`config.mk`:
```
export PLATFORM = ihp-sg13g2
export DESIGN_NAME = hazard_tracker
export DESIGN_NICKNAME = d
export VERILOG_FILES = /design/src/rtl/hazard_tracker_pkg.sv /design/src/rtl/hazard_tracker_fwd_select.sv /design/src/rtl/hazard_tracker.sv
export SDC_FILE = /design/constraint.sdc
export NUM_CORES = 1
export LEC_CHECK = 0
export BUFFER_PORTS_ARGS = -buffer_cell sg13g2_buf_2
export CAP_MARGIN = 10
export CORE_MARGIN = 25
export CORE_UTILIZATION = 48
export CTS_BUF_LIST = sg13g2_buf_8 sg13g2_buf_16
export DETAILED_ROUTE_END_ITERATION = 6
export GPL_TIMING_DRIVEN = 0
export PLACE_DENSITY = 0.76
export SLEW_MARGIN = 40
export SYNTH_ARGS = -nofsm -noshare
export SYNTH_HDL_FRONTEND = slang
export SYNTH_SLANG_ARGS = --single-unit
```
`constraint.sdc`:
```
create_clock -name clk -period 1.1 [get_ports clk]
set_clock_uncertainty 0.1 [all_clocks]
set_input_delay 0.22 -clock clk [delete_from_list [all_inputs] [get_ports clk]]
set_output_delay 0.22 -clock clk [all_outputs]
set_load 0.03 [all_outputs]
```
`src/rtl/hazard_tracker_pkg.sv`:
```
// Shared types for the hazard tracker: forward-select codes, widths,
// the per-stage shadow record and the saturating Tnew decrement.
package hazard_tracker_pkg;

  localparam int ADDR_WP = 5;
  localparam int TNEW_WP = 2;

  typedef logic [1:0] fwd_t;

  localparam fwd_t FWD_RF = 2'd0;
  localparam fwd_t FWD_E  = 2'd1;
  localparam fwd_t FWD_M  = 2'd2;
  localparam fwd_t FWD_W  = 2'd3;

  typedef struct packed {
    logic [ADDR_WP-1:0] a3;
    logic [TNEW_WP-1:0] tnew;
    logic [ADDR_WP-1:0] rs;
    logic [ADDR_WP-1:0] rt;
  } stage_t;

  localparam stage_t STAGE_NONE = '0;

  function automatic logic [TNEW_WP-1:0] tnew_dec(
    input logic [TNEW_WP-1:0] t
  );
    return (t == '0) ? '0 : t - 1'b1;
  endfunction

endpackage

```
`src/rtl/hazard_tracker_fwd_select.sv`:
```
// Priority pick of one register against up to three producers.
// Ports: r (register read), en (slot mask), a3/tnew per slot
// (slot 0 = E, 1 = M, 2 = W), sel (FWD_* code of nearest hit).
module fwd_select
  import hazard_tracker_pkg::*;
#(
  parameter int ADDR_W = ADDR_WP,
  parameter int TNEW_W = TNEW_WP
) (
  input  logic [ADDR_W-1:0]        r,
  input  logic [2:0]               en,
  input  logic [2:0][ADDR_W-1:0]   a3,
  input  logic [2:0][TNEW_W-1:0]   tnew,
  output fwd_t                     sel
);

  logic [2:0] hit;

  // $0 is hard-wired, so it is never a forwarding target.
  always_comb begin
    hit = '0;
    for (int i = 0; i < 3; i++) begin
      hit[i] = en[i] && (r != '0) &&
               (r == a3[i]) && (tnew[i] == '0);
    end
  end

  always_comb begin
    if (hit[0])      sel = FWD_E;
    else if (hit[1]) sel = FWD_M;
    else if (hit[2]) sel = FWD_W;
    else             sel = FWD_RF;
  end

endmodule

```
`src/rtl/hazard_tracker.sv`:
```
// Hazard tracker: shadows E/M/W, computes D stall and fwd selects.
// Ports: clk, reset (async, high); D-stage hazard info in
// (Rs_D, Rt_D, isRead_*, Tuse_*, A3_D, Tnew_D); stall and
// fwd_{D_rs,D_rt,E_rs,E_rt,M_rt} out; stall_cnt counts stalled
// cycles when HAZARD_STALL_CNT_EN is defined, else it reads 0.
module hazard_tracker
  import hazard_tracker_pkg::*;
#(
  parameter int ADDR_W = ADDR_WP,
  parameter int TNEW_W = TNEW_WP,
  parameter int CNT_W  = 32
) (
  input  logic              clk,
  input  logic              reset,
  input  logic [ADDR_W-1:0] Rs_D,
  input  logic [ADDR_W-1:0] Rt_D,
  input  logic              isRead_Rs,
  input  logic              isRead_Rt,
  input  logic [TNEW_W-1:0] Tuse_Rs_D,
  input  logic [TNEW_W-1:0] Tuse_Rt_D,
  input  logic [ADDR_W-1:0] A3_D,
  input  logic [TNEW_W-1:0] Tnew_D,
  output logic              stall,
  output logic [1:0]        fwd_D_rs,
  output logic [1:0]        fwd_D_rt,
  output logic [1:0]        fwd_E_rs,
  output logic [1:0]        fwd_E_rt,
  output logic [1:0]        fwd_M_rt,
  output logic [CNT_W-1:0]  stall_cnt
);

  stage_t e_q, m_q, w_q;
  stage_t e_d;

  logic stall_rs, stall_rt;

  // A source waits only when its producer's result arrives later
  // than the consumer needs it; W results are always ready.
  always_comb begin
    stall_rs = isRead_Rs && (Rs_D != '0) &&
      ((Rs_D == e_q.a3 && e_q.tnew > Tuse_Rs_D) ||
       (Rs_D == m_q.a3 && m_q.tnew > Tuse_Rs_D));
    stall_rt = isRead_Rt && (Rt_D != '0) &&
      ((Rt_D == e_q.a3 && e_q.tnew > Tuse_Rt_D) ||
       (Rt_D == m_q.a3 && m_q.tnew > Tuse_Rt_D));
    stall = stall_rs || stall_rt;
  end

  always_comb begin
    e_d = STAGE_NONE;
    if (!stall) begin
      e_d.a3   = A3_D;
      e_d.tnew = tnew_dec(Tnew_D);
      e_d.rs   = isRead_Rs ? Rs_D : '0;
      e_d.rt   = isRead_Rt ? Rt_D : '0;
    end
  end

  always_ff @(posedge clk or posedge reset) begin
    if (reset) begin
      e_q <= STAGE_NONE;
      m_q <= STAGE_NONE;
      w_q <= STAGE_NONE;
    end else begin
      e_q <= e_d;
      m_q <= '{a3: e_q.a3, tnew: tnew_dec(e_q.tnew),
               rs: '0, rt: e_q.rt};
      w_q <= '{a3: m_q.a3, tnew: tnew_dec(m_q.tnew),
               rs: '0, rt: '0};
    end
  end

  logic [2:0][ADDR_W-1:0] all_a3;
  logic [2:0][TNEW_W-1:0] all_tnew;

  assign all_a3   = {w_q.a3, m_q.a3, e_q.a3};
  assign all_tnew = {w_q.tnew, m_q.tnew, e_q.tnew};

  fwd_select #(.ADDR_W(ADDR_W), .TNEW_W(TNEW_W)) u_fwd_d_rs (
    .r    (Rs_D),
    .en   (3'b111),
    .a3   (all_a3),
    .tnew (all_tnew),
    .sel  (fwd_D_rs)
  );

  fwd_select #(.ADDR_W(ADDR_W), .TNEW_W(TNEW_W)) u_fwd_d_rt (
    .r    (Rt_D),
    .en   (3'b111),
    .a3   (all_a3),
    .tnew (all_tnew),
    .sel  (fwd_D_rt)
  );

  // E consumers look only at M and W; slot 0 is masked off.
  fwd_select #(.ADDR_W(ADDR_W), .TNEW_W(TNEW_W)) u_fwd_e_rs (
    .r    (e_q.rs),
    .en   (3'b110),
    .a3   (all_a3),
    .tnew (all_tnew),
    .sel  (fwd_E_rs)
  );

  fwd_select #(.ADDR_W(ADDR_W), .TNEW_W(TNEW_W)) u_fwd_e_rt (
    .r    (e_q.rt),
    .en   (3'b110),
    .a3   (all_a3),
    .tnew (all_tnew),
    .sel  (fwd_E_rt)
  );

  fwd_select #(.ADDR_W(ADDR_W), .TNEW_W(TNEW_W)) u_fwd_m_rt (
    .r    (m_q.rt),
    .en   (3'b100),
    .a3   (all_a3),
    .tnew (all_tnew),
    .sel  (fwd_M_rt)
  );

`ifdef HAZARD_STALL_CNT_EN
  logic [CNT_W-1:0] cnt_q;

  always_ff @(posedge clk or posedge reset) begin
    if (reset)      cnt_q <= '0;
    else if (stall) cnt_q <= cnt_q + 1'b1;
  end

  assign stall_cnt = cnt_q;
`else
  assign stall_cnt = '0;
`endif

endmodule

```
`ihp-sg13g2_excerpts/config.mk`:
```
# Some lines of ihp-sg13g2/config.mk
# A value set with ?= is a default, which the design's own settings replace.
export DONT_USE_CELLS += \
sg13g2_lgcp_1 \
sg13g2_sighold \
sg13g2_slgcp_1 \
sg13g2_dfrbp_2
export IO_PLACER_V ?= Metal2
export IO_PLACER_H ?= Metal3
export CORE_MARGIN ?= 17.5
export PLACE_DENSITY ?= 0.65
export MIN_ROUTING_LAYER    ?= Metal2
export MAX_ROUTING_LAYER    ?= Metal5
```
`ihp-sg13g2_excerpts/tech.lef`:
```
# Some lines of ihp-sg13g2/lef/sg13g2_tech.lef
LAYER Metal2
  TYPE ROUTING ;
  DIRECTION VERTICAL ;
  PITCH 0.48 ;
  WIDTH 0.20 ;
END Metal2
LAYER Metal3
  TYPE ROUTING ;
  DIRECTION HORIZONTAL ;
  PITCH 0.42 ;
  WIDTH 0.20 ;
END Metal3
LAYER Metal4
  TYPE ROUTING ;
  DIRECTION VERTICAL ;
  PITCH 0.48 ;
  WIDTH 0.20 ;
END Metal4
LAYER Metal5
  TYPE ROUTING ;
  DIRECTION HORIZONTAL ;
  PITCH 0.42 ;
  WIDTH 0.20 ;
END Metal5
# Some lines of ihp-sg13g2/lef/sg13g2_stdcell.lef
SITE CoreSite
  CLASS CORE ;
  SIZE 0.48 BY 3.78 ;
END CoreSite
```
`ihp-sg13g2_excerpts/setRC.tcl`:
```
# Some lines of ihp-sg13g2/setRC.tcl
# Resistance in kohm and capacitance in pF, per um of wire. Final timing uses extracted values instead.
set_layer_rc -layer Metal2 -resistance 2.53519E-03 -capacitance 1.69121E-04
set_layer_rc -layer Metal3 -resistance 1.54329E-03 -capacitance 1.82832E-04
set_layer_rc -layer Metal4 -resistance 6.31424E-04 -capacitance 1.66454E-04
set_layer_rc -layer Metal5 -resistance 6.84051E-04 -capacitance 8.57431E-05
set_wire_rc -signal -resistance 2.07259E-03 -capacitance 1.73072E-04
set_wire_rc -clock -resistance 2.48603E-03 -capacitance 1.44812E-04
```
`ihp-sg13g2_excerpts/cells.lib`:
```
/* An excerpt, not the whole library; the values are those that the flow read. It holds, for a
   selection of cell families, the type with the most instances after synthesis (run 1). It also
   covers part of the worst setup path after synthesis (run 1). Delay tables are given for some arcs
   of that path, cut to the rows and columns near its slews and loads. Of an arc's conditions, only
   those that set its delay on the path are kept. Everything else is left out. */
/* ihp-sg13g2/lib/sg13g2_stdcell_typ_1p20V_25C.lib */
library (sg13g2_stdcell_typ_1p20V_25C) {
  delay_model : table_lookup;
  capacitive_load_unit (1,pf);
  leakage_power_unit : "1pW";
  time_unit : "1ns";
  voltage_unit : "1V";
  nom_temperature : 25;
  nom_voltage : 1.2;
  operating_conditions (sg13g2_stdcell_typ_1p20V_25C) {
    process : 1;
    temperature : 25;
    voltage : 1.2;
  }
  lu_table_template (TIMING_DELAY_7x7ds1) {
    variable_1 : input_net_transition;
    variable_2 : total_output_net_capacitance;
  }
  cell (sg13g2_a21oi_1) {
    area : 9.072;
    pin (Y) {
      direction : "output";
      function : "!((A1*A2)+B1)";
      max_capacitance : 0.3;
      timing () {
        related_pin : "B1";
        timing_sense : negative_unate;
        timing_type : combinational;
        when : "(A1 * !A2)";
        cell_fall (TIMING_DELAY_7x7ds1) {
          index_1 ("0.0186, 0.0966");
          index_2 ("0.001, 0.0234");
          values ( \
            "0.0222611, 0.0743531", \
            "0.0440485, 0.120523" \
          );
        }
      }
    }
    pin (A1) {
      direction : "input";
      capacitance : 0.00301392;
    }
    pin (A2) {
      direction : "input";
      capacitance : 0.00304949;
    }
    pin (B1) {
      direction : "input";
      capacitance : 0.00287829;
    }
  }
  cell (sg13g2_buf_1) {
    area : 7.2576;
    cell_leakage_power : 110.317;
    pin (X) {
      direction : "output";
      function : "A";
      max_capacitance : 0.3;
      timing () {
        related_pin : "A";
        timing_sense : positive_unate;
        timing_type : combinational;
        cell_rise (TIMING_DELAY_7x7ds1) {
          index_1 ("0.0186, 0.0966, 0.174, 0.3294, 0.6408, 1.263");
          index_2 ("0.0234, 0.039");
          values ( \
            "0.115315, 0.158891", \
            "0.149228, 0.192875", \
            "0.170779, 0.214343", \
            "0.202704, 0.246186", \
            "0.249008, 0.292117", \
            "0.315172, 0.358203" \
          );
        }
      }
    }
    pin (A) {
      direction : "input";
      capacitance : 0.00226339;
    }
  }
  cell (sg13g2_dfrbpq_1) {
    area : 48.9888;
    cell_leakage_power : 510.516;
    pin (Q) {
      direction : "output";
      function : "IQ";
      max_capacitance : 0.3;
      timing () {
        related_pin : "CLK";
        timing_sense : non_unate;
        timing_type : rising_edge;
        cell_rise (TIMING_DELAY_7x7ds1) {
          index_1 ("0.0186, 0.0966");
          index_2 ("0.001, 0.0234");
          values ( \
            "0.156312, 0.221556", \
            "0.193883, 0.259702" \
          );
        }
      }
    }
    pin (CLK) {
      direction : "input";
      capacitance : 0.00276968;
    }
    pin (D) {
      direction : "input";
      capacitance : 0.00141962;
    }
    pin (RESET_B) {
      direction : "input";
      capacitance : 0.00508666;
    }
    ff (IQ,IQN) {
      clear : "RESET_B'";
      clocked_on : "CLK";
      next_state : "D";
    }
  }
  cell (sg13g2_inv_1) {
    area : 5.4432;
    cell_leakage_power : 63.0032;
    pin (Y) {
      direction : "output";
      function : "!(A)";
      max_capacitance : 0.3;
    }
    pin (A) {
      direction : "input";
      capacitance : 0.00286745;
    }
  }
  cell (sg13g2_nor3_1) {
    area : 9.072;
    cell_leakage_power : 95.0841;
    pin (Y) {
      direction : "output";
      function : "!(A+B+C)";
      max_capacitance : 0.3;
      timing () {
        related_pin : "C";
        timing_sense : negative_unate;
        timing_type : combinational;
        cell_rise (TIMING_DELAY_7x7ds1) {
          index_1 ("0.0186, 0.0966, 0.174");
          index_2 ("0.001, 0.0234");
          values ( \
            "0.05497, 0.255903", \
            "0.079928, 0.28532", \
            "0.0963977, 0.315647" \
          );
        }
      }
    }
    pin (A) {
      direction : "input";
      capacitance : 0.00301098;
    }
    pin (B) {
      direction : "input";
      capacitance : 0.00302226;
    }
    pin (C) {
      direction : "input";
      capacitance : 0.00289876;
    }
  }
  cell (sg13g2_nor4_1) {
    area : 10.8864;
    pin (Y) {
      direction : "output";
      function : "!(A+B+C+D)";
      max_capacitance : 0.3;
      timing () {
        related_pin : "B";
        timing_sense : negative_unate;
        timing_type : combinational;
        cell_rise (TIMING_DELAY_7x7ds1) {
          index_1 ("0.0186, 0.0966, 0.174");
          index_2 ("0.0234, 0.039");
          values ( \
            "0.377816, 0.561058", \
            "0.404107, 0.587948", \
            "0.425111, 0.609337" \
          );
        }
        cell_fall (TIMING_DELAY_7x7ds1) {
          index_1 ("0.0966, 0.174");
          index_2 ("0.001, 0.0234");
          values ( \
            "0.0628627, 0.130771", \
            "0.0823981, 0.167724" \
          );
        }
      }
    }
    pin (A) {
      direction : "input";
      capacitance : 0.00298675;
    }
    pin (B) {
      direction : "input";
      capacitance : 0.003003;
    }
    pin (C) {
      direction : "input";
      capacitance : 0.00297233;
    }
    pin (D) {
      direction : "input";
      capacitance : 0.00283259;
    }
  }
  cell (sg13g2_xor2_1) {
    area : 14.5152;
    cell_leakage_power : 184.817;
    pin (X) {
      direction : "output";
      function : "(A^B)";
      max_capacitance : 0.3;
    }
    pin (A) {
      direction : "input";
      capacitance : 0.00574527;
    }
    pin (B) {
      direction : "input";
      capacitance : 0.00513561;
    }
  }
}
```
# --- The excerpt's cells in the synthesized netlist (run 1) ---
synth_cells_by_type:
  columns: ["lib_cell", "n", "total_area_um2"]
  rows:
  - ["dfrbpq_1", 36, 1763.6]
  - ["buf_1", 36, 261.3]
  - ["xor2_1", 29, 420.9]
  - ["inv_1", 22, 119.8]
  - ["nor3_1", 13, 117.9]
  - ["nor4_1", 10, 108.9]
  - ["a21oi_1", 6, 54.4]
  - ["types not in the excerpt (21)", 99, 1110.4]
  - ["total", 251, 3957.2]

# --- Slew, load and delay along the worst setup path after synthesis (run 1) ---
# OpenSTA, ideal clock, no wires.
synth_path_start:
  path_kind: "register -> output"
  launch_clk_at_ns: 0.0000
synth_arcs:
  columns: ["lib_cell", "pins", "edges", "in_slew_ns", "output_load_pF", "arc_delay_ns"]
  rows:
  - ["dfrbpq_1", "CLK->Q", "rise->rise", 0.0000, 0.0023, 0.1511]
  - ["buf_1", "A->X", "rise->rise", 0.0221, 0.0321, 0.1410]
  - ["nor4_1", "B->Y", "rise->fall", 0.1386, 0.0028, 0.0798]
  - ["nor3_1", "C->Y", "fall->rise", 0.0518, 0.0030, 0.0832]
  - ["a21oi_1", "B1->Y", "rise->fall", 0.0816, 0.0030, 0.0463]
  - ["nor4_1", "B->Y", "fall->rise", 0.0566, 0.0323, 0.4952]
  - ["buf_1", "A->X", "rise->rise", 0.5847, 0.0300, 0.2589]
synth_capture:
  t_arrival_ns: 1.2556
  required_time_ns: 0.7800
  setup_slack_ns: -0.4756

==> flow_summary.rst, run 1 <==
.. list-table::
   :header-rows: 1

   * - Metric
     - Value
   * - # DRC
     - 0
   * - Pleak
     - 186 nW
   * - End of the worst register-to-register path
     - e_q[9]
   * - Area after DPL
     - approximately 4700 um2
   * - Nature of the critical path endpoint
     - primary output
   * - Synth warnings
     - 1
   * - Hold-critical path endpoint
     - all_tnew[0]
   * - Total die area
     - 19800 um2
   * - Metal2 WL
     - between 5000 and 6000 um
   * - Number of clock sinks
     - 36
   * - Worst hold slack
     - 70.9 ps
   * - Setup slack after placement
     - -722 ps
   * - Width of the die
     - 141 um
   * - Worst path slowest cell
     - sg13g2_dfrbpq_1
   * - Layout Area Growth over Synthesis
     - 46.9%
   * - Synthesized instance count
     - 251
   * - Maximum number of pins on one net before global-route repair
     - 9
   * - Slew margin rel.
     - 90.9%
   * - Count of buffers inserted at the top-level ports
     - 35
   * - Fin crit share
     - 146%
   * - Final hold violation count
     - 0
   * - Most instantiated flip-flop cell in the synthesis netlist
     - sg13g2_dfrbpq_1
   * - Number of buffers added by the clock tree synthesis step
     - 9
   * - Result of the run
     - finished with violations
   * - Sequential share of power
     - 54.5%
   * - Cell internal power dissipation
     - 0.00270 W
   * - Worst path bufs/invs
     - 4
   * - Kind of cell adding the most delay to the critical path
     - simple AND/OR/NAND/NOR gates
   * - Crit Reg-Reg Startpoint
     - all_tnew[1]
   * - Iter 0 DRT Violations
     - between 150 and 200
   * - Beginning of the worst hold path
     - Tnew_D[0]
   * - Critical-path cell list
     - nor2b_1, o21ai_1, nand4_1, nand4_1, buf_4, buf_16, buf_16, buf_16
   * - Relative contribution of the clock network to total power
     - 29.6%
   * - Final layout net count
     - 398
   * - Number of failing setup endpoints in the final timing report
     - 28
   * - Flip-flop and latch area
     - 1780 um2
   * - Pin slew with the least headroom to its limit
     - 229 ps
   * - Area share of the leading cell type in the synthesized netlist
     - 44.6%
   * - Post-route design area
     - 5810 um2
   * - Tot GR Track Use
     - 6.76%
   * - Sum of net half-perimeters after detailed placement
     - 6790 um
   * - Portion of total power attributed to combinational logic
     - roughly 16%
   * - Seq cells post-synth
     - 36
   * - Wire length after detailed routing
     - 10100 um
   * - Failing checks
     - negative setup slack
   * - Share of layout cells above drive strength 1
     - between 20 and 30%
   * - Fin crit period
     - 1600 ps
   * - Site Rows
     - 23
   * - Post-placement cell count
     - 325
   * - # diodes
     - 0
   * - Net load switching power
     - about 0.00074 W
   * - Latest clock arrival within the worst-skew pair
     - ~180 ps
   * - Max_cap viols
     - 0
   * - Worst Path Arrival
     - 1280 ps
   * - Net switching fraction of the power
     - 21.4%
   * - Initial DRT Pass Iterations
     - 4
   * - Number of pins exceeding their max-slew limit in the final report
     - 0
   * - Cell with the most instances on the worst path
     - sg13g2_buf_16
   * - Number of tap instances
     - 0
   * - Setup slack, reg-to-reg
     - -470 ps
   * - Detail Route Antenna Nets
     - 0
   * - Endpoint required time on the critical path
     - 780 ps
   * - Clock Pin Slew Worst Setup and Hold Paths
     - ~30 ps
   * - Crit start category
     - flop
   * - Crit-path max cell delay
     - ~250 ps
   * - Initial standard-cell utilization of the core
     - 50.4%
   * - Synth Area per Inst
     - 15.8 um2
   * - TritonCTS clock tree
     - built
   * - Maximum fanout encountered on the critical timing path
     - 7
   * - Fraction of the yosys area taken by sequential cells
     - 44.6%
   * - Number of non-filler instances in the completed layout
     - between 300 and 400
   * - I/O pin cnt
     - 68
   * - Multi-input gate area in the final layout
     - 1950 um2
   * - Vias
     - 2028
   * - Category of the most critical setup path
     - reg2out
   * - Sum of overflow across all layers after global routing
     - 0
   * - Power density of the placed cells
     - 592 nW/um2
   * - Via count of the first global-routing pass
     - 1883
   * - Worst r2r path cells
     - 11
   * - Post-route worst setup slack
     - -502 ps
   * - Total Metal3 wirelength after detailed routing
     - 3820 um
   * - Hold Crit Class
     - in2reg
   * - Count of different cell masters after synthesis
     - 28
   * - Number of max-fanout violations in the final report
     - 0
   * - Placer's final routability congestion estimate
     - just over 0.5
   * - Buffer levels on the longest clock path
     - 2
   * - Root buffer cell
     - sg13g2_buf_8
   * - Hold-critical path depth
     - 2
   * - RSZ-0062 raised after global routing
     - yes
   * - Routed wire length on Metal4
     - 463 um
   * - Cell types occupying the most area after synthesis
     - sg13g2_dfrbpq_1 45%, sg13g2_xor2_1 11%, sg13g2_xnor2_1 8.1%, sg13g2_buf_1 6.6%, sg13g2_inv_1 3.0%
   * - Maximum achievable frequency
     - about 620 MHz
   * - FILL cells
     - between 300 and 400
   * - Vertical die dimension
     - 141 um
   * - Most common library cells after synthesis
     - 36 x sg13g2_buf_1, 36 x sg13g2_dfrbpq_1, 29 x sg13g2_xor2_1
   * - Area leader, netlist
     - sg13g2_dfrbpq_1
   * - Antenna violations before repair
     - 0
   * - Max rail drop VDD
     - ~0.0068 V
   * - Number of H-tree levels
     - 3
   * - Drt via density
     - 5.37
   * - Global-route wire length before repair
     - 14200 um
   * - DR WL/cell
     - 26.8 um
   * - Area inside the core boundary
     - approximately 7800 um2
   * - Total standard cell area after synthesis
     - 3960 um2
[cell type report]
| type | count | area share, % |
|---|---|---|
| Sequential cell | 36 | 30.7 |
| Timing Repair Buffer | 81 | 19.4 |
| Multi-Input combinational cell | 154 | 33.5 |
| Tie cell | 32 | 4.00 |
| Clock inverter | 7 | 0.656 |
| Inverter | 22 | 2.09 |
| Buffer | 37 | 5.99 |
| Clock buffer | 9 | 3.65 |
[layer usage]
| metal | track usage [%] | up-vias | share of wire (%) |
|---|---|---|---|
| Metal5 | 0 | - | 0 |
| Metal3 | 9.39 | 95 | 38 |
| Metal2 | 18.8 | 894 | 58 |
| Metal4 | 0 | 0 | 4.6 |
| Metal1 | - | 1039 | - |
[flip-flops by register name (all words and copies together) (netlist names)]
register / flops
all_a3: 15
all_tnew: 6
e_q: 10
m_q: 5
[how the worst max path moves through the flow]
stage | start | end | slack, ps | cells after the start
2_1_floorplan | all_a3[13] | fwd_M_rt[1] | -150 | 5
3_3_place_gp | Rt_D[4] | stall | -430 | 8
3_5_place_dp | Rt_D[4] | e_q[9] | -720 | 10
4_1_cts | all_a3[5] | stall | -420 | 8
5_1_grt | all_tnew[1] | stall | -560 | 8
6_report | all_tnew[1] | stall | -500 | 8
[power by group through the flow]
stage	combinational, W	clock [W]	sequential [W]
6_report	0.000548	0.00102	0.00188
5_1_grt	0.000590	0.00108	0.00188
4_1_cts	0.000496	0.00102	0.00187
3_5_place_dp	0.000413	0	0.00189
3_3_place_gp	0.000398	0	0.00189
2_1_floorplan	0.000310	0	0.00187
[cell families (layout without fill, tap and decap cells)]
| family | Yosys count | count (layout) | share of synthesized area (%) |
|---|---|---|---|
| compound gates | 12 | 12 | 3.12 |
| xor+xnor | 51 | 51 | 18.7 |
| buf+inv | 60 | 156 | 10.6 |
| other cells | 1 | 32 | 0.183 |
| flops | 36 | 36 | 44.6 |
| simple gates | 91 | 91 | 22.8 |
[cells in the final DEF, fill, tap and decap left out, types with 2 or more instances in the layout]
cell | Yosys | routed
sg13g2_nand4_1 | 9 | 9
sg13g2_xnor2_1 | 22 | 22
sg13g2_a21oi_2 | 0 | 3
sg13g2_nand2_1 | 7 | 4
sg13g2_dfrbpq_2 | 0 | 11
sg13g2_nand3_1 | 3 | 3
sg13g2_nor4_2 | 2 | 9
sg13g2_nor2b_1 | 9 | 8
sg13g2_xor2_1 | 29 | 29
sg13g2_buf_16 | 0 | 8
sg13g2_dfrbpq_1 | 36 | 25
sg13g2_nand2_2 | 0 | 3
sg13g2_nor2_2 | 0 | 7
sg13g2_tielo | 1 | 32
sg13g2_and2_1 | 4 | 4
sg13g2_nor4_1 | 10 | 3
sg13g2_nand2b_1 | 8 | 8
sg13g2_or2_2 | 0 | 3
sg13g2_or4_1 | 2 | 2
sg13g2_buf_2 | 0 | 27
sg13g2_o21ai_1 | 3 | 3
sg13g2_buf_1 | 36 | 64
sg13g2_nor3_2 | 4 | 10
sg13g2_a221oi_1 | 2 | 2
sg13g2_buf_8 | 1 | 23
sg13g2_a21oi_1 | 6 | 3
sg13g2_nor2_1 | 12 | 5
sg13g2_nor3_1 | 13 | 7
sg13g2_buf_4 | 1 | 5
sg13g2_inv_1 | 22 | 28
sg13g2_or2_1 | 5 | 2
[worst reg2reg max path, stage by stage (launching register included)]
cell,delay [ps]
sg13g2_dfrbpq_1,250
sg13g2_nor2b_1,60
sg13g2_o21ai_1,180
sg13g2_nand4_1,190
sg13g2_nand4_1,100
sg13g2_buf_4,120
sg13g2_buf_16,70
sg13g2_buf_16,60
sg13g2_buf_1,110
sg13g2_buf_16,100
sg13g2_buf_16,70
sg13g2_nor3_2,30
[timing repair]
| action | CTS | global route |
|---|---|---|
| setup buffers | 27 | 17 |
| pin swaps | 32 | 25 |
| resized for setup | 58 | 24 |
| hold buffers | 0 | 0 |
| setup endpoints to repair | 28 | 36 |
[through the flow]
stage,util (%),power [W],setup TNS [ps]
global placement,59.3,0.00229,-6070
global route,74.1,0.00355,-11970
CTS,70.9,0.00339,-8140
finish,74.1,0.00344,-10490
floorplan,-,0.00218,-856
detailed placement,60.0,0.00230,-13240
Power figures use the tool's default switching activity.
==> run 2: changes to the inputs <==
--- a/config.mk
+++ b/config.mk
@@ -8,12 +8,14 @@
 export BUFFER_PORTS_ARGS = -buffer_cell sg13g2_buf_2
 export CAP_MARGIN = 10
 export CORE_MARGIN = 25
-export CORE_UTILIZATION = 48
+export CORE_UTILIZATION = 51
 export CTS_BUF_LIST = sg13g2_buf_8 sg13g2_buf_16
 export DETAILED_ROUTE_END_ITERATION = 6
 export GPL_TIMING_DRIVEN = 0
-export PLACE_DENSITY = 0.76
+export PLACE_DENSITY = 0.77
+export SKIP_CTS_REPAIR_TIMING = 1
 export SLEW_MARGIN = 40
 export SYNTH_ARGS = -nofsm -noshare
 export SYNTH_HDL_FRONTEND = slang
+export SYNTH_HIERARCHICAL = 1
 export SYNTH_SLANG_ARGS = --single-unit
==> run 2 against run 1 <==
  * The flow still finishes with violations (negative setup slack)
  * Utilization shrank 2.9 points
  * First-iteration DRC count grew 110%
  * Hold slack gained 9.8 ps
  * Maximum frequency shrank 2.8%
  * Critical endpoint unchanged
==> flow_summary.rst, run 2 <==
.. list-table::
   :header-rows: 1

   * - Metric
     - Value
   * - Result of the run
     - finished with violations
   * - Failing checks
     - negative setup slack
   * - Count of buffers inserted at the top-level ports
     - 35 (unchanged)
   * - Total standard cell area after synthesis
     - 5250 um2 (+33%)
   * - Flip-flop and latch area
     - 1820 um2 (+1.9%)
   * - Vias
     - 2778 (+37%)
   * - Sum of overflow across all layers after global routing
     - 0 (unchanged)
   * - Area leader, netlist
     - sg13g2_dfrbpq_1
   * - Max_cap viols
     - 0 (unchanged)
   * - Nature of the critical path endpoint
     - primary output
   * - TritonCTS clock tree
     - built
   * - Number of tap instances
     - 0 (unchanged)
   * - Share of layout cells above drive strength 1
     - 31.1% (+1.8 points)
   * - Buffer levels on the longest clock path
     - 2 (unchanged)
   * - Count of different cell masters after synthesis
     - 26 (-7.1%)
   * - Worst Path Arrival
     - 1330 ps (+50 ps)
   * - # diodes
     - 0 (unchanged)
   * - Total Metal3 wirelength after detailed routing
     - 5450 um (+43%)
   * - Net load switching power
     - 0.000835 W (+14%)
   * - Net switching fraction of the power
     - 23.2% (+1.9 points)
   * - Most common library cells after synthesis
     - 90 x sg13g2_xor2_1, 36 x sg13g2_dfrbpq_1, 32 x sg13g2_buf_1
   * - Detail Route Antenna Nets
     - 0 (unchanged)
   * - Metal2 WL
     - 7330 um (+25%)
   * - Final layout net count
     - 506 (+27%)
   * - Sum of net half-perimeters after detailed placement
     - 9290 um (+37%)
   * - Fin crit period
     - 1650 ps (+45.5 ps)
   * - Fraction of the yosys area taken by sequential cells
     - 33.6% (-11 points)
   * - Layout Area Growth over Synthesis
     - 34.3%
   * - Wire length after detailed routing
     - 13900 um (+37%)
   * - Width of the die
     - 151 um (+7.6%)
   * - Latest clock arrival within the worst-skew pair
     - 170 ps (about the same)
   * - Initial standard-cell utilization of the core
     - 53.0% (+2.5 points)
   * - Worst hold slack
     - 80.7 ps (+9.79 ps)
   * - Worst path bufs/invs
     - 3 (-1)
   * - Vertical die dimension
     - 151 um (+7.6%)
   * - Number of buffers added by the clock tree synthesis step
     - 9 (unchanged)
   * - Number of max-fanout violations in the final report
     - 0 (unchanged)
   * - Leading cell types in the layout, fill and taps excluded
     - 90 x sg13g2_xor2_1, 67 x sg13g2_buf_1, 44 x sg13g2_buf_2
   * - Seq cells post-synth
     - 36 (unchanged)
   * - Number of pins exceeding their max-slew limit in the final report
     - 0 (unchanged)
   * - Power density of the placed cells
     - 510 nW/um2 (-14%)
   * - Most frequent standard cell in the layout excluding fill and tap cells
     - sg13g2_xor2_1
   * - Endpoint required time on the critical path
     - 780 ps (about the same)
   * - Kind of cell adding the most delay to the critical path
     - simple AND/OR/NAND/NOR gates
   * - Post-placement cell count
     - 423 (+30%)
   * - Portion of total power attributed to combinational logic
     - 18.8% (+2.9 points)
   * - Sequential share of power
     - 53.6% (-0.9 points)
   * - Area inside the core boundary
     - 9910 um2 (+26%)
   * - Drt via density
     - 5.73 (+6.8%)
   * - Slew margin rel.
     - 91.3% (+0.41 points)
   * - Root buffer cell
     - sg13g2_buf_8
   * - Antenna violations before repair
     - 0 (unchanged)
   * - Global-route wire length before repair
     - 18200 um (+28%)
   * - Final hold violation count
     - 0 (unchanged)
   * - Post-route worst setup slack
     - -548 ps (-45.5 ps)
   * - I/O pin cnt
     - 68 (unchanged)
   * - Number of non-filler instances in the completed layout
     - 485 (+28%)
   * - Synth warnings
     - 8 (+7)
   * - Synthesized instance count
     - 331 (+32%)
   * - Most repeated cell in the gate-level netlist after synthesis
     - sg13g2_xor2_1
   * - Crit start category
     - input port
   * - Crit-path max cell delay
     - 200 ps (-50 ps)
   * - Multi-input gate area in the final layout
     - 3150 um2 (+62%)
   * - Hold Crit Class
     - in2reg
   * - Relative contribution of the clock network to total power
     - 27.6% (-2.0 points)
   * - Flip-flop count of the largest register after layout
     - 15 (unchanged)
   * - Worst path slowest cell
     - sg13g2_nand4_1
   * - Number of failing setup endpoints in the final timing report
     - 28 (unchanged)
   * - Number of H-tree levels
     - 3 (unchanged)
   * - Pin slew with the least headroom to its limit
     - 218 ps (-10.3 ps)
   * - Critical-path cell list
     - buf_2, xor2_1, nor4_2, nand4_1, a21oi_2, buf_8, or2_2, buf_8
   * - Cell with the most instances on the worst path
     - sg13g2_buf_8
   * - Cell types occupying the most area after synthesis
     - sg13g2_dfrbpq_1 34%, sg13g2_xor2_1 25%, sg13g2_nor4_2 11%, sg13g2_buf_1 4.4%, sg13g2_nor3_1 3.8%
   * - Maximum number of pins on one net before global-route repair
     - 9 (unchanged)
   * - Most instantiated flip-flop cell in the synthesis netlist
     - sg13g2_dfrbpq_1
   * - Cell internal power dissipation
     - 0.00276 W (+2.0%)
   * - Initial DRT Pass Iterations
     - 4 (unchanged)
   * - Maximum achievable frequency
     - 607 MHz (-2.8%)
   * - Maximum fanout encountered on the critical timing path
     - 8 (+1)
   * - Via count of the first global-routing pass
     - 2439 (+30%)
   * - Max rail drop VDD
     - 0.00505 V (-26%)
   * - Number of clock sinks
     - 36 (unchanged)
   * - Tot GR Track Use
     - 7.15% (+0.39 points)
   * - Synth Area per Inst
     - 15.9 um2 (+0.55%)
   * - Total die area
     - 22900 um2 (+16%)
   * - Placer's final routability congestion estimate
     - 0.506 (-2.0%)
   * - DR WL/cell
     - 28.7 um (+7.0%)
   * - Fin crit share
     - 150% (+4.1 points)
   * - Area share of the leading cell type in the synthesized netlist
     - 33.6% (-11 points)
   * - Clock Pin Slew Worst Setup and Hold Paths
     - 30 ps (about the same)
   * - FILL cells
     - 456 (+46%)
   * - Pleak
     - 232 nW (+24%)
   * - Iter 0 DRT Violations
     - 372 (+110%)
   * - # DRC
     - 0 (unchanged)
   * - Routed wire length on Metal4
     - 1110 um (+140%)
   * - Site Rows
     - 26 (+13%)
   * - Category of the most critical setup path
     - in2out
   * - RSZ-0062 raised after global routing
     - yes
## run 2: power by group through the flow
stage	sequential, W	combinational, W	clock [W]
after floorplan	0.00192	0.000413	0
after global placement	0.00196	0.000506	0
after detailed placement	0.00196	0.000536	0
after CTS	0.00195	0.000538	0.000996
after global routing	0.00193	0.000731	0.00108
final	0.00193	0.000676	0.000992
## run 2: metrics by stage
stage | total power [W] | TNS [ps] | util, % | instance area, um2 | setup slack, ps
after floorplan | 0.00233 | -1100 | - | 5690 | -165
after global placement | 0.00247 | -7130 | 60.6 | 6000 | -517
after detailed placement | 0.00250 | -15860 | 61.5 | 6090 | -718
after CTS | 0.00348 | -14640 | 64.0 | 6340 | -825
after global routing | 0.00374 | -11450 | 71.2 | 7050 | -610
final | 0.00359 | -9550 | 71.2 | 7050 | -548
## run 2: path summary, 6_finish.rpt
kind	depth (start not counted)	slack [ps]	to	startpoint
worst max register to register	9	-390	all_a3[4]	all_a3[4]
max in group asynchronous	5	40	all_a3[1]	reset
worst min register to register	0	150	all_a3[8]	all_a3[3]
min in group asynchronous	3	380	e_q[9]	reset
worst max-delay path	8	-550	stall	Rs_D[4]
worst min-delay path	2	80	all_tnew[0]	Tnew_D[0]
## run 2: routing by layer
metal	GRT usage (%)	up-vias	part of all wire, %
Metal1	-	1386	-
Metal2	18.6	1246	53
Metal3	10.9	142	39
Metal4	0	4	8.0
Metal5	0	-	0.27
## run 2: kinds of logic (layout without fill, tap and decap cells)
logic type / count (synthesis) / count (layout) / synth area share [%]
buffers and inverters: 63 / 172 / 8.33
other: 2 / 47 / 0.277
DFF: 36 / 36 / 33.6
AOI/OAI and AO/OA: 20 / 20 / 3.83
and+or+nand+nor: 115 / 115 / 27.7
xor gates and xnor gates: 95 / 95 / 26.3
## run 2: worst register-to-register path, stage delays in order, from the launching register on
cell	delay, ps
sg13g2_dfrbpq_2	200
sg13g2_xor2_1	120
sg13g2_nor4_2	190
sg13g2_nand4_1	200
sg13g2_a21oi_2	170
sg13g2_buf_8	110
sg13g2_buf_1	80
sg13g2_buf_8	90
sg13g2_buf_16	80
sg13g2_nor3_2	40
## run 2: cell type report
class / instances / share of cell area, %
tie cells: 47 / 4.84
repair buffers: 95 / 15.2
flip-flops and latches: 36 / 25.8
multi-input cells: 230 / 44.7
clock buffers: 9 / 3.01
inverters: 29 / 2.29
clock inverters: 6 / 0.463
plain buffers: 33 / 3.63
==> run 3: changes to the inputs <==
--- a/config.mk
+++ b/config.mk
@@ -7,8 +7,10 @@
 export LEC_CHECK = 0
 export BUFFER_PORTS_ARGS = -buffer_cell sg13g2_buf_2
 export CAP_MARGIN = 10
+export CELL_PAD_IN_SITES_DETAIL_PLACEMENT = 0
+export CELL_PAD_IN_SITES_GLOBAL_PLACEMENT = 1
 export CORE_MARGIN = 25
-export CORE_UTILIZATION = 51
+export CORE_UTILIZATION = 40
 export CTS_BUF_LIST = sg13g2_buf_8 sg13g2_buf_16
 export DETAILED_ROUTE_END_ITERATION = 6
 export GPL_TIMING_DRIVEN = 0
==> run 3 against run 2 <==
  * Global-route usage decreased by 0.74 points
  * Sequential cell count is the same
  * Sequential share of layout area down 0.22 points
  * Clock power barely moved
  * The run still ends with negative setup slack unresolved
  * Maximum frequency grew 8.8%
  * Register-to-register slack about the same
  * Sequential power about the same
  * Clock-buffer cell count did not move
  * Largest cell class unchanged
  * Critical path depth stayed put
  * Setup slack improved by 130 ps
  * Die area is 18% higher
==> flow_summary.rst, run 3 (synthesis gave the netlist of run 2 again) <==
.. list-table::
   :header-rows: 1

   * - Metric
     - Value
   * - Worst path bufs/invs
     - 3 (unchanged)
   * - Setup TNS after final layout
     - -8400 ps (+1150 ps)
   * - Pleak
     - 381 nW (+65%)
   * - Power density of the placed cells
     - 504 nW/um2 (-1.2%)
   * - Number of tap instances
     - 0 (unchanged)
   * - End of the worst register-to-register path
     - e_q[8]
   * - Share of layout cells above drive strength 1
     - 30.3% (-0.87 points)
   * - Antenna violations before repair
     - 0 (unchanged)
   * - Maximum number of pins on one net before global-route repair
     - 9 (unchanged)
   * - Vias
     - 2672 (-3.8%)
   * - Number of max-fanout violations in the final report
     - 0 (unchanged)
   * - Fin crit period
     - 1510 ps (-134 ps)
   * - Nature of the critical path endpoint
     - primary output
   * - Final hold violation count
     - 0 (unchanged)
   * - Hold-critical path depth
     - 2 (unchanged)
   * - Area inside the core boundary
     - 12500 um2 (+26%)
   * - FILL cells
     - 679 (+49%)
   * - Metal2 WL
     - 7040 um (-4.0%)
   * - Routed wire length on Metal4
     - 403 um (-64%)
   * - Initial DRT Pass Iterations
     - 4 (unchanged)
   * - RSZ-0062 raised after global routing
     - yes
   * - Count of buffers inserted at the top-level ports
     - 35 (unchanged)
   * - Layout Area Growth over Synthesis
     - 35.4%
   * - End point of the critical path
     - stall
   * - # DRC
     - 0 (unchanged)
   * - Leading cell types in the layout, fill and taps excluded
     - 90 x sg13g2_xor2_1, 77 x sg13g2_buf_1, 39 x sg13g2_buf_2
   * - Pin slew with the least headroom to its limit
     - 239 ps (+20.2 ps)
   * - Number of pins exceeding their max-slew limit in the final report
     - 0 (unchanged)
   * - Detail Route Antenna Nets
     - 0 (unchanged)
   * - Final layout net count
     - 510 (+0.79%)
   * - Worst Path Arrival
     - 1190 ps (-140 ps)
   * - Clock Pin Slew Worst Setup and Hold Paths
     - 30 ps (about the same)
   * - DR WL/cell
     - 26.7 um (-7.1%)
   * - Flip-flop count of the largest register after layout
     - 15 (unchanged)
   * - Maximum fanout encountered on the critical timing path
     - 6 (-2)
   * - Crit Reg-Reg Startpoint
     - all_a3[4]
   * - Worst path slowest cell
     - sg13g2_dfrbpq_2
   * - Latest clock arrival within the worst-skew pair
     - 170 ps (about the same)
   * - Area after DPL
     - 6090 um2 (unchanged)
   * - Total die area
     - 27100 um2 (+18%)
   * - Slew margin rel.
     - 90.5% (-0.80 points)
   * - Most frequent standard cell in the layout excluding fill and tap cells
     - sg13g2_xor2_1
   * - Worst r2r path cells
     - 12 (+3)
   * - Sum of overflow across all layers after global routing
     - 0 (unchanged)
   * - Max rail drop VDD
     - 0.00624 V (+24%)
   * - Iter 0 DRT Violations
     - 199 (-47%)
   * - Launching element of the worst setup path
     - all_a3[9]
   * - Number of clock sinks
     - 36 (unchanged)
   * - Cell with the most instances on the worst path
     - sg13g2_buf_8
   * - Max_cap viols
     - 0 (unchanged)
   * - TritonCTS clock tree
     - built
   * - Kind of cell adding the most delay to the critical path
     - simple AND/OR/NAND/NOR gates
   * - Critical-path cell list
     - buf_1, xor2_1, nor3_2, nand4_1, a21oi_2, buf_8, or2_2, buf_8
   * - Tot GR Track Use
     - 6.41% (-0.74 points)
   * - Number of H-tree levels
     - 3 (unchanged)
   * - Worst hold slack
     - 76.9 ps (-3.81 ps)
   * - Global-route wire length before repair
     - 18600 um (+2.5%)
   * - Total Metal3 wirelength after detailed routing
     - 5600 um (+2.7%)
   * - Placer's final routability congestion estimate
     - 0.526 (+3.9%)
   * - Crit start category
     - flop
   * - Failing checks
     - negative setup slack
   * - Category of the most critical setup path
     - reg2out
   * - Width of the die
     - 165 um (+8.7%)
   * - Number of gates on the worst path with buffers counted
     - 8 (unchanged)
   * - Number of buffers added by the clock tree synthesis step
     - 9 (unchanged)
   * - Hold Crit Class
     - in2reg
   * - Post-route design area
     - 7100 um2 (+0.77%)
   * - # diodes
     - 0 (unchanged)
   * - Endpoint required time on the critical path
     - 780 ps (about the same)
   * - Via count of the first global-routing pass
     - 2510 (+2.9%)
   * - Fin crit share
     - 138% (-12 points)
   * - Vertical die dimension
     - 165 um (+8.7%)
   * - Sum of net half-perimeters after detailed placement
     - 9410 um (+1.3%)
   * - Post-route worst setup slack
     - -414 ps (+134 ps)
   * - Crit-path max cell delay
     - 220 ps (+20 ps)
   * - Tot Pwr
     - 0.00358 W (-0.47%)
   * - Maximum achievable frequency
     - 661 MHz (+8.8%)
   * - Site Rows
     - 29 (+12%)
   * - Initial standard-cell utilization of the core
     - 42.1% (-11 points)
   * - Setup slack, reg-to-reg
     - -390 ps (about the same)
   * - Root buffer cell
     - sg13g2_buf_8
   * - I/O pin cnt
     - 68 (unchanged)
   * - Buffer levels on the longest clock path
     - 2 (unchanged)
   * - Wire length after detailed routing
     - 13000 um (-6.4%)
   * - Result of the run
     - finished with violations
   * - Drt via density
     - 5.46 (-4.6%)
   * - Number of failing setup endpoints in the final timing report
     - 28 (unchanged)
==> run 3: cell count changes in the layout (fill, tap and decap cells not counted), sizes merged <==
cell and delta:
buf +4
==> run 3: through the flow <==
step	util, %	setup WS, ps	instances
global route	57.0	-498	489
floorplan	-	-165	376
CTS	50.8	-911	438
finish	57.0	-414	489
detailed placement	48.8	-795	423
global placement	48.1	-527	411
==> run 3: how the worst min path moves through the flow <==
stage | slack, ps | start | endpoint
2_1_floorplan | 130 | e_q[3] | m_q[3]
3_3_place_gp | 150 | e_q[3] | m_q[3]
3_5_place_dp | 150 | e_q[4] | m_q[4]
4_1_cts | 70 | Tnew_D[0] | all_tnew[0]
5_1_grt | 60 | Tnew_D[0] | all_tnew[0]
6_report | 80 | Tnew_D[0] | all_tnew[0]
==> run 3: power breakdown <==
group          internal (W)  switching (W)  total (W)
logic              0.000292       0.000367   0.000660
registers           0.00185      0.0000817    0.00193
clock network      0.000616       0.000373   0.000989
total               0.00275       0.000822    0.00358
==> run 3: cell type report <==
class                           count  area [um2]  share of cell area [%]
Multi-Input combinational cell    230        3200                    45.0
Buffer                             34         301                    4.24
Inverter                           29         160                    2.25
Clock buffer                        9         212                    2.99
Timing Repair Buffer               98        1050                    14.7
Tie cell                           47         341                    4.80
Clock inverter                      6        32.7                   0.460
Sequential cell                    36        1820                    25.6
==> run 3: layer usage <==
layer | GRT usage, % | share of wire, % | up-vias
Metal5 | 0 | 0.031 | -
Metal4 | 0.0340 | 3.1 | 2
Metal3 | 10.1 | 43 | 58
Metal2 | 16.2 | 54 | 1222
Metal1 | - | - | 1390
